File: src/rtl/soc_pkg.sv
// Shared SoC datapath types: default word width and elastic stage states.
package soc_pkg;

  localparam int unsigned DATA_WIDTH = 32;

  typedef logic [DATA_WIDTH-1:0] data_t;

  typedef enum logic [1:0] {
    S_EMPTY = 2'd0,
    S_BUSY  = 2'd1,
    S_FULL  = 2'd2
  } stage_state_e;

endpackage

File: src/rtl/pipe_reg_skid_stage.sv
// One elastic stage: main register plus skid slot, ready/valid decoded from state flops.
module skid_stage
  import soc_pkg::*;
#(
  parameter int unsigned WIDTH = DATA_WIDTH
) (
  input  logic             clk,
  input  logic             rst,
  input  logic             flush,
  input  logic             in_valid,
  input  logic [WIDTH-1:0] in_data,
  output logic             in_ready,
  output logic             out_valid,
  output logic [WIDTH-1:0] out_data,
  input  logic             out_ready
);

  stage_state_e     state_q, state_d;
  logic [WIDTH-1:0] main_q, main_d;
  logic [WIDTH-1:0] skid_q, skid_d;
  logic             xfer_in;
  logic             xfer_out;

  assign in_ready  = (state_q != S_FULL);
  assign out_valid = (state_q != S_EMPTY);
  assign out_data  = main_q;
  assign xfer_in   = in_valid & in_ready;
  assign xfer_out  = out_valid & out_ready;

  // State and data registers; reset clears everything.
  always_ff @(posedge clk or posedge rst) begin
    if (rst) begin
      state_q <= S_EMPTY;
      main_q  <= '0;
      skid_q  <= '0;
    end else begin
      state_q <= state_d;
      main_q  <= main_d;
      skid_q  <= skid_d;
    end
  end

  // Next-state: skid absorbs one word when downstream stalls; flush empties, data kept.
  always_comb begin
    state_d = state_q;
    main_d  = main_q;
    skid_d  = skid_q;
    unique case (state_q)
      S_EMPTY: begin
        if (xfer_in) begin
          main_d  = in_data;
          state_d = S_BUSY;
        end
      end
      S_BUSY: begin
        if (xfer_in && xfer_out) begin
          main_d = in_data;
        end else if (xfer_in) begin
          skid_d  = in_data;
          state_d = S_FULL;
        end else if (xfer_out) begin
          state_d = S_EMPTY;
        end
      end
      S_FULL: begin
        if (xfer_out) begin
          main_d  = skid_q;
          state_d = S_BUSY;
        end
      end
      default: state_d = S_EMPTY;
    endcase
    if (flush) begin
      state_d = S_EMPTY;
    end
  end

endmodule

File: src/rtl/pipe_reg.sv
// Elastic pipeline register: STAGES chained skid stages plus an occupancy counter.
module pipe_reg
  import soc_pkg::*;
#(
  parameter int unsigned WIDTH  = DATA_WIDTH,
  parameter int unsigned STAGES = 2,
  parameter int unsigned CNT_W  = $clog2(2 * STAGES + 1)
) (
  input  logic             clk,
  input  logic             rst,
  input  logic             flush,
  input  logic             in_valid,
  input  logic [WIDTH-1:0] in_data,
  output logic             in_ready,
  output logic             out_valid,
  output logic [WIDTH-1:0] out_data,
  input  logic             out_ready,
  output logic [CNT_W-1:0] count
);

  logic             stg_valid [STAGES+1];
  logic             stg_ready [STAGES+1];
  logic [WIDTH-1:0] stg_data  [STAGES+1];

  logic [CNT_W-1:0] count_q, count_d;
  logic             in_xfer;
  logic             out_xfer;

  assign stg_valid[0]      = in_valid;
  assign stg_data[0]       = in_data;
  assign stg_ready[STAGES] = out_ready;
  assign in_ready          = stg_ready[0];
  assign out_valid         = stg_valid[STAGES];
  assign out_data          = stg_data[STAGES];

  // Stage k sits between link k (upstream) and link k+1 (downstream).
  for (genvar k = 0; k < STAGES; k++) begin : g_stage
    skid_stage #(
      .WIDTH(WIDTH)
    ) u_stage (
      .clk      (clk),
      .rst      (rst),
      .flush    (flush),
      .in_valid (stg_valid[k]),
      .in_data  (stg_data[k]),
      .in_ready (stg_ready[k]),
      .out_valid(stg_valid[k+1]),
      .out_data (stg_data[k+1]),
      .out_ready(stg_ready[k+1])
    );
  end

  assign in_xfer  = in_valid & in_ready;
  assign out_xfer = out_valid & out_ready;
  assign count    = count_q;

  // Occupancy register.
  always_ff @(posedge clk or posedge rst) begin
    if (rst) begin
      count_q <= '0;
    end else begin
      count_q <= count_d;
    end
  end

  // Occupancy next-state: +1 on input, -1 on output, flush clears.
  always_comb begin
    count_d = count_q;
    if (flush) begin
      count_d = '0;
    end else if (in_xfer && !out_xfer) begin
      count_d = count_q + CNT_W'(1);
    end else if (!in_xfer && out_xfer) begin
      count_d = count_q - CNT_W'(1);
    end
  end

endmodule
File: config.mk
export PLATFORM = ihp-sg13g2
export DESIGN_NAME = pipe_reg
export DESIGN_NICKNAME = d
export VERILOG_FILES = /design/src/rtl/soc_pkg.sv /design/src/rtl/pipe_reg_skid_stage.sv /design/src/rtl/pipe_reg.sv
export SDC_FILE = /design/constraint.sdc
export NUM_CORES = 1
export LEC_CHECK = 0
export BUFFER_PORTS_ARGS = -buffer_cell sg13g2_buf_2
export CAP_MARGIN = 40
export CORE_ASPECT_RATIO = 0.75
export CORE_MARGIN = 22
export CORE_UTILIZATION = 35
export DETAILED_ROUTE_END_ITERATION = 16
export REMOVE_ABC_BUFFERS = 1
export SYNTH_ARGS = -nofsm -noshare
export SYNTH_HDL_FRONTEND = slang
export SYNTH_SLANG_ARGS = --single-unit
File: constraint.sdc
create_clock -name clk -period 3.8 [get_ports clk]
set_input_delay 0.19 -clock clk [delete_from_list [all_inputs] [get_ports clk]]
set_output_delay 0.19 -clock clk [all_outputs]
set_load 0.01 [all_outputs]
==> impl_metrics.tcl, run 1 <==
set metrics [dict create \
    yosysWarnings 1 \
    slew_viol_final 0 \
    numCtsBuffers 49 \
    fin_crit_sh_pct 52.26 \
    die_area_um2 49340 \
    place_ws_ns 1.769 \
    synth.area.top_cells "dfrbpq_1 (60%), mux2_1 (31%), buf_8 (2.6%)" \
    min-delay-path-class "input port to flip-flop" \
    hpwl_um 13960 \
    drtIter0Drc 145 \
    setup_viol_count_final 0 \
    start_util_pct 35.69 \
    finalNetCount 594 \
    synth_top_cell_area_share_pct 59.79 \
    final_cell_mix "mux2_1 (189), dfrbpq_1 (135), buf_2 (73)" \
    maxSlewHeadroom_pct 78.20 \
    end_kind "flip-flop" \
    ys_seq_elements 135 \
    worst_slew_pin_slew_ns 0.5465 \
    hold_viol 0 \
    cts_tree "built" \
    violations "fanout limit" \
    synth.avg_cell_area_um2 27.24 \
    die_w_um 249.3 \
    yosysTopAreaCell "dfrbpq_1" \
    yosysUniqueCellTypes 27 \
    insertion_delay_ns 0.37 \
    max_clock_freq_mhz 503.6 \
    crit_required_ns 4.04 \
    vias 3454 \
    total_power_w 0.004547 \
    h-tree-depth 5 \
    antenna_found_initial 0 \
    synthCells 406 \
    fin_ws_ns 1.814 \
    clock_sink_count 135 \
    fin_skew_ns 0.004192 \
    path_class "flip-flop to flip-flop" \
    diodes 0 \
    dieHeight_um 198.0 \
    clock_path_buffers 3 \
    vdd_drop_max_mv 3.335 \
    wl_um 18340 \
    cp_max_fo 8 \
    grt_pass1_wl_um 28730 \
    io_buffers 73 \
    track_usage_pct 5.140 \
    rows 40 \
    clk_pin_slew_ns 0.03 \
    rsz0062_at_grt "no" \
    p_per_area_nw_per_um2 343.1 \
    arrival_ns 2.23 \
    tapCellCount 0 \
    setup_tns_ns 0 \
    status "finished with violations" \
    seq_area_frac_synth_pct 59.79 \
    p_leak_nw 1217 \
    clockRootBuffer "buf_8" \
    core-area_um2 30990 \
    layout_min_cycle_time_ns 1.986 \
    drv_fanout 1 \
    place_congestion 0.5065 \
    start_kind "flip-flop" \
    io_pins 74 \
    wl_per_cell_um 32.64 \
    drive_gt1_share_pct 23.67 \
    layout-area-overhead-vs-synth_pct 19.82 \
    grt_pass1_vias 4033 \
    postRouteAntennaNets 0 \
    hold_slack_ns 0.02458 \
    syn_area_um2 11060 \
    drtPass1Iterations 4 \
    grt_max_degree 17 \
    cts_resized 0 \
    layout_commonest_cell "mux2_1" \
    grt_remaining_overflow 0 \
    vias_per_cell 6.146 \
    post-route-drc-count 0 \
    drv_cap 0 \
]
report_power, final:
| group | switching, W | internal [W] |
|---|---|---|
| clock network | 0.000507 | 0.00125 |
| registers | 0.000110 | 0.00229 |
| logic | 0.000140 | 0.000244 |
kinds of logic after synthesis:
logic type | synth area share [%]
and+or+nand+nor | 2.608
muxes | 31.91
AOI/OAI and AO/OA | 1.311
buffers and inverters | 4.249
DFF | 59.79
xor gates and xnor gates | 0.1312
repair_timing:
item / CTS / global route
setup buffers: 0 / 0
hold buffers: 1 / 3
hold endpoints to repair: 1 / 3
state kept, by name (all words and copies together) (netlist names):
| signal | count |
|---|---|
| g_stage.u_stage.out_data | 64 |
| g_stage.u_stage.state_q | 4 |
| count | 3 |
| g_stage.u_stage.skid_q | 64 |
final timing paths:
kind / start / endpoint / slack (ns) / cells after the start
min in group asynchronous: rst / g_stage[0].u_stage.out_data[27] / 0.16 / 2
setup / recovery: g_stage[1].u_stage.state_q[1] / g_stage[1].u_stage.out_data[16] / 1.81 / 8
setup reg to reg: g_stage[1].u_stage.state_q[1] / g_stage[1].u_stage.out_data[16] / 1.81 / 8
hold reg to reg: g_stage[1].u_stage.out_data[22] / g_stage[1].u_stage.out_data[22] / 0.31 / 1
hold / removal: in_data[12] / g_stage[0].u_stage.skid_q[12] / 0.02 / 2
max in group asynchronous: rst / g_stage[1].u_stage.skid_q[25] / 2.58 / 6
per-layer routing:
layer	wire length, um	global-route usage, %
Metal2	9371	11.81
Metal3	8888	9.023
Metal4	81	0
Metal5	0	0
cell usage after synthesis (all sizes together):
cell type / count
nand2: 2
a221oi: 1
nand4: 2
a21o: 2
nor2: 6
nand2b: 5
a21oi: 4
xor2: 1
and2: 1
o21ai: 4
buf: 25
mux2: 194
nand3: 4
dfrbpq: 135
inv: 7
nor3: 5
nor2b: 5
a22oi: 3
layout make-up:
type,instances,area [um2]
Multi-Input combinational cell,239,3977
Timing Repair Buffer,125,1076
Sequential cell,135,6613
Clock inverter,7,38.10
Inverter,7,43.55
Clock buffer,49,1504
Fill cell,1779,17740
critical path: stages (launching register included):
cell	delay, ns
dfrbpq_1	0.22
inv_1	0.11
nor2_2	0.09
buf_1	0.17
a22oi_1	0.31
buf_1	0.28
buf_1	0.23
buf_1	0.25
mux2_1	0.21
through the flow:
| step | cell area, um2 | cells | utilization (%) |
|---|---|---|---|
| after floorplan | 10630 | 381 | - |
| after global placement | 11640 | 502 | 37.58 |
| after detailed placement | 11640 | 502 | 37.58 |
| after CTS | 13200 | 559 | 42.61 |
| after global routing | 13250 | 562 | 42.76 |
| final | 13250 | 562 | 42.76 |
Note: power is estimated with default switching activity, not from simulation.
==> run 2: changes to the inputs <==
- ABC_AREA: unset -> 1
- clock period: 3.8 -> 1.95 ns (I/O delays scaled with it)
==> run 2 against run 1 <==
Net effect:
- the run still ends with fanout limit unresolved
- largest cell class unchanged
- sequential share of layout area down 3.7 points
- core utilization rose by 1.2 points
- final cell count grew 62%
- highest routed layer unchanged
- sequential power up 130%
- routed wire length up 15%
==> impl_metrics.tcl, run 2 <==
set metrics [dict create \
    cts_tree "built" \
    die_area_um2 51430 \
    tapCellCount 0 \
    vias 5046 \
    dieHeight_um 202.0 \
    r2r_slack_ns 0.46 \
    grt_pass1_vias 5248 \
    grt_pass1_wl_um 33050 \
    clock_path_buffers 3 \
    busiest_layer "Metal2" \
    min-delay-path-class "input port to flip-flop" \
    comb_power_share_pct 18.4 \
    reg2reg_from "g_stage[1].u_stage.state_q[1]" \
    violations "fanout limit" \
    die_w_um 254.6 \
    layout_commonest_cell "dfrbpq_1" \
    synth_flop_cell "dfrbpq_1" \
    hold_viol 0 \
    ys_seq_elements 135 \
    finalNetCount 940 \
    max_clock_freq_mhz 671.6 \
    postRouteAntennaNets 0 \
    core-area_um2 32580 \
    pwr-share-clk_pct 31.2 \
    arrival_ns 1.74 \
    drive_gt1_share_pct 18.94 \
    layout_min_cycle_time_ns 1.489 \
    insertion_delay_ns 0.37 \
    path_class "flip-flop to flip-flop" \
    status "finished with violations" \
    clock_sink_count 135 \
    io_buffers 73 \
    io_pins 74 \
    layout-area-overhead-vs-synth_pct 23.03 \
    track_usage_pct 5.530 \
    diodes 0 \
    post-route-drc-count 0 \
    drtPass1Iterations 5 \
    total_power_w 0.01107 \
    drtIter0Drc 144 \
    hpwl_um 15660 \
    slew_viol_final 0 \
    synth.avg_cell_area_um2 16.71 \
    numCtsBuffers 49 \
    swShare_pct 23.16 \
    p_leak_nw 1243 \
    final_cell_mix "dfrbpq_1 (135), nor2_1 (132), a21oi_1 (103)" \
    synth_top_cell_area_share_pct 56.78 \
    synth_common_cells "dfrbpq_1 (135), nor2_1 (132), a21oi_1 (103)" \
    fin_crit_sh_pct 76.36 \
    place_congestion 0.5068 \
    synthCells 697 \
    crit_required_ns 2.20 \
    clockRootBuffer "buf_8" \
    place_ws_ns 0.5013 \
    h-tree-depth 5 \
    vias_per_cell 5.557 \
    drv_cap 0 \
    clk_pin_slew_ns 0.03 \
    grt_remaining_overflow 0 \
    maxSlewHeadroom_pct 83.98 \
    gr-usage-metal2_pct 12.29 \
    setup_viol_count_final 0 \
    synth.most_common_cell "dfrbpq_1" \
    wl_um 21060 \
    wl_per_cell_um 23.19 \
    grt_max_degree 17 \
    hold_path_depth 4 \
    drv_fanout 1 \
    fin_skew_ns 0.006625 \
    worst_slew_pin_slew_ns 0.4018 \
    power.switching_w 0.002564 \
    rows 41 \
    syn_area_um2 11650 \
    hold_slack_ns 0.01738 \
    rsz0062_at_grt "no" \
    yosysTopAreaCell "dfrbpq_1" \
    cp_max_fo 8 \
    grt_use_metal4_pct 0.04206 \
    postCtsSetupBuffers 0 \
    end_kind "flip-flop" \
    antenna_found_initial 0 \
    vdd_drop_max_mv 9.690 \
    regToRegEndpoint "g_stage[0].u_stage.state_q[1]" \
    synth.area.top_cells "dfrbpq_1 (57%), nor2_1 (8.2%), a21oi_1 (8.0%)" \
    start_kind "flip-flop" \
    seq_power_share_pct 50.4 \
    p_per_area_nw_per_um2 772.7 \
    reg2reg_depth 8 \
    p_int_w 0.008506 \
    seq_area_frac_synth_pct 56.78 \
    start_util_pct 35.74 \
    yosysUniqueCellTypes 25 \
    min-delay-start "flush" \
    yosysWarnings 1 \
    fin_ws_ns 0.4610 \
    use_metal3_pct 9.985 \
    hold_path_end "count[0]" \
]
-- run 2: cell count changes in the layout (fill, tap and decap cells not counted), moves of 30 or more --
cell | previous run | this run
nor2_1 | 5 | 132
dlygate4sd3_1 | 4 | 34
mux2_1 | 189 | 0
a21oi_1 | 4 | 103
buf_1 | 48 | 83
inv_1 | 13 | 84
nand2_1 | 2 | 78
o21ai_1 | 4 | 72
-- run 2: metrics by stage --
step / TNS (ns) / util [%] / instances / instance area, um2
3_5_place_dp: 0 / 37.54 / 818 / 12230
2_1_floorplan: -156.82 / - / 655 / 10870
3_3_place_gp: 0 / 37.54 / 818 / 12230
5_1_grt: 0 / 43.97 / 908 / 14330
4_1_cts: 0 / 43.97 / 908 / 14330
6_report: 0 / 43.97 / 908 / 14330
-- run 2: cells by family after synthesis --
| kind of cell | count (synthesis) | synth area share [%] |
|---|---|---|
| xor+xnor | 2 | 0.2493 |
| buf+inv | 122 | 10.48 |
| simple gates | 232 | 15.05 |
| compound gates | 206 | 17.43 |
| flops | 135 | 56.78 |
-- run 2: worst max-delay path, stage by stage (launching register included) --
cell and delay [ns]:
dfrbpq_1 0.21, inv_2 0.05, nor2_2 0.17, buf_1 0.21
o21ai_1 0.11, nand3_1 0.08, nand2_1 0.08, o21ai_1 0.09
dlygate4sd3_1 0.38
-- run 2: final cells by class --
| type | instances | area (um2) |
|---|---|---|
| Clock inverter | 7 | 38.10 |
| Fill cell | 1944 | 18250 |
| Multi-Input combinational cell | 440 | 3812 |
| Timing Repair Buffer | 197 | 1912 |
| Clock buffer | 49 | 1504 |
| Sequential cell | 135 | 6613 |
| Inverter | 80 | 448.2 |
-- run 2: how the worst max path moves through the flow --
stage | startpoint | end | slack (ns) | cells after the start
after floorplan | g_stage[1].u_stage.state_q[1] | g_stage[1].u_stage.out_data[10] | -1.15 | 6
after global placement | g_stage[1].u_stage.state_q[1] | g_stage[1].u_stage.out_data[30] | 0.52 | 8
after detailed placement | g_stage[1].u_stage.state_q[1] | g_stage[1].u_stage.out_data[3] | 0.50 | 8
after CTS | g_stage[1].u_stage.state_q[1] | g_stage[0].u_stage.state_q[1] | 0.46 | 8
after global routing | g_stage[1].u_stage.state_q[1] | g_stage[1].u_stage.out_data[7] | 0.38 | 8
final | g_stage[1].u_stage.state_q[1] | g_stage[0].u_stage.state_q[1] | 0.46 | 8
-- run 2: repair_timing --
item | CTS | global route
hold buffers | 34 | 0
endpoints found under the hold margin | 55 | 0
endpoints found under the setup margin | 0 | 0
resized for setup | 0 | 0
-- run 2: power by group through the flow --
| stage | clock network (W) | registers (W) | logic, W |
|---|---|---|---|
| final | 0.00346 | 0.00558 | 0.00204 |
| after global routing | 0.00364 | 0.00565 | 0.00233 |
| after CTS | 0.00350 | 0.00559 | 0.00208 |
| after detailed placement | 0 | 0.00561 | 0.00202 |
| after global placement | 0 | 0.00560 | 0.00197 |
| after floorplan | 0 | 0.00561 | 0.00127 |
-- run 2: per-layer routing --
metal	part of all wire [%]	routed length, um
Metal5	0	0
Metal4	0.68	143
Metal3	48	10060
Metal2	52	10850
==> run 3: changes to the inputs <==
- clock period: 1.95 -> 1.5 ns (I/O delays scaled with it)
==> run 3 against run 2 <==
Net effect:
- the flow still finishes with violations (fanout limit)
- worst setup slack got worse by 0.30 ns
- hold slack improved by 0.0016 ns
- combinational power increased by 30%
- first-iteration DRC count increased by 42%
- clock-buffer cell count unchanged
- die area unchanged
- clock skew decreased by 0.0018 ns
- final cell count increased by 0.88%
- cell area increased by 0.58%
- clock power increased by 29%
- routed wire length decreased by 1.1%
- critical path type is now flip-flop to output pin
- critical endpoint is now in_ready
- largest cell class unchanged
- highest routed layer unchanged
==> impl_metrics.tcl, run 3 (synthesized netlist as in run 2, its figures left out) <==
set metrics [dict create \
    status "finished with violations" \
    violations "fanout limit" \
    cp_max_fo 7 \
    h-tree-depth 5 \
    clk_pin_slew_ns 0.02 \
    start_util_pct 35.74 \
    postCtsSetupBuffers 0 \
    grt_pass1_vias 5188 \
    final_cell_mix "dfrbpq_1 (135), nor2_1 (132), a21oi_1 (103)" \
    max_clock_freq_mhz 749.3 \
    min-delay-start "out_ready" \
    metal4_wirelength_um 223 \
    clock_path_buffers 3 \
    crit_chain "inv_4 > nand2_2 > buf_2 > buf_1 > buf_1 > buf_2" \
    end_kind "output pin" \
    dieHeight_um 202.0 \
    vias 4960 \
    clockRootBuffer "buf_8" \
    track_usage_pct 5.465 \
    diodes 0 \
    metal3_length_um 9960 \
    rsz0062_at_grt "no" \
    start_kind "flip-flop" \
    crit_required_ns 1.42 \
    layout-area-overhead-vs-synth_pct 23.74 \
    slew_viol_final 0 \
    numCtsBuffers 49 \
    die_w_um 254.6 \
    critPathMaxStageDelay_ns 0.23 \
    cp_slowest_cell "dfrbpq_1" \
    wl_per_cell_um 22.73 \
    postRouteAntennaNets 0 \
    critPathTopFamily "buffers and inverters" \
    die_area_um2 51430 \
    core-area_um2 32580 \
    place_congestion 0.5068 \
    arrival_ns 1.26 \
    drtIter0Drc 204 \
    maxSlewHeadroom_pct 89.64 \
    wl_um 20820 \
    fin_skew_ns 0.004831 \
    p_leak_nw 1236 \
    io_buffers 73 \
    layout_commonest_cell "dfrbpq_1" \
    clock_sink_count 135 \
    drive_gt1_share_pct 19.65 \
    p_per_area_nw_per_um2 997.2 \
    fin_crit_sh_pct 88.97 \
    wl_metal2_um 10630 \
    fin_ws_ns 0.1654 \
    vias_per_cell 5.415 \
    tapCellCount 0 \
    reg2reg_from "g_stage[0].u_stage.state_q[0]" \
    grt_pass1_wl_um 32790 \
    finalNetCount 948 \
    drv_fanout 1 \
    path_buf_inv 5 \
    layout_min_cycle_time_ns 1.335 \
    drtPass1Iterations 4 \
    io_pins 74 \
    rows 41 \
    post-route-drc-count 0 \
    hold_viol 0 \
    drv_cap 0 \
    hpwl_um 15530 \
    setup_viol_count_final 0 \
    path_class "flip-flop to output pin" \
    insertion_delay_ns 0.37 \
    grt_max_degree 17 \
    startpoint "g_stage[0].u_stage.state_q[0]" \
    cts_tree "built" \
    antenna_found_initial 0 \
    min-delay-path-class "input port to flip-flop" \
    vdd_drop_max_mv 16.06 \
    worst_slew_pin_slew_ns 0.2598 \
    place_ws_ns 0.2274 \
    grt_remaining_overflow 0 \
    total_power_w 0.01437 \
]
==> run 3: worst reg2reg max path: stages, from the launching register on <==
cell	delay [ns]
dfrbpq_1	0.23
inv_4	0.06
nand2_2	0.07
nand2_2	0.10
inv_1	0.05
o21ai_1	0.05
nand3_1	0.06
nand2_1	0.07
o21ai_1	0.09
dlygate4sd3_1	0.38
==> run 3: path summary, 6_finish.rpt <==
check / slack [ns] / end / cells after the start
max in group asynchronous: 0.92 / g_stage[1].u_stage.out_data[3] / 4
worst max-delay path: 0.17 / in_ready / 6
worst min register to register: 0.29 / g_stage[1].u_stage.skid_q[6] / 2
min in group asynchronous: 0.23 / g_stage[0].u_stage.out_data[6] / 3
worst min-delay path: 0.02 / g_stage[1].u_stage.state_q[1] / 4
worst max register to register: 0.22 / g_stage[0].u_stage.state_q[1] / 9
==> run 3: cell type report <==
class	count	area (um2)
Inverter	80	448.2
Clock inverter	7	38.10
Fill cell	1949	18170
Multi-Input combinational cell	440	3812
Timing Repair Buffer	205	1996
Clock buffer	49	1504
Sequential cell	135	6613
==> run 3: per-stage QoR <==
| stage | cells | setup TNS, ns | util, % | area (um2) | hold slack, ns |
|---|---|---|---|---|---|
| after floorplan | 655 | -263.10 | - | 10870 | 0.1744 |
| after global placement | 825 | 0 | 37.74 | 12300 | 0.2523 |
| after detailed placement | 825 | 0 | 37.74 | 12300 | 0.2530 |
| after CTS | 916 | 0 | 44.23 | 14410 | 0.004820 |
| after global routing | 916 | 0 | 44.23 | 14410 | 0.05189 |
| final | 916 | 0 | 44.23 | 14410 | 0.01903 |
==> run 3: what timing repair did <==
action	CTS	global route
endpoints found under the setup margin	0	1
hold buffers	35	0
gates resized for setup	0	1
hold endpoints to repair	67	0
==> run 3: routing by layer <==
metal / global-route usage [%] / up-vias / share of wire [%]
Metal5: 0 / - / 0
Metal4: 0.09252 / 0 / 1.1
Metal3: 9.807 / 33 / 48
Metal2: 12.17 / 2141 / 51
Metal1: - / 2786 / -
==> run 3: report_power, final <==
part,switching [W],total [W],internal (W)
combinational,0.00157,0.00265,0.00108
sequential,0.000437,0.00725,0.00681
clock,0.00130,0.00447,0.00317
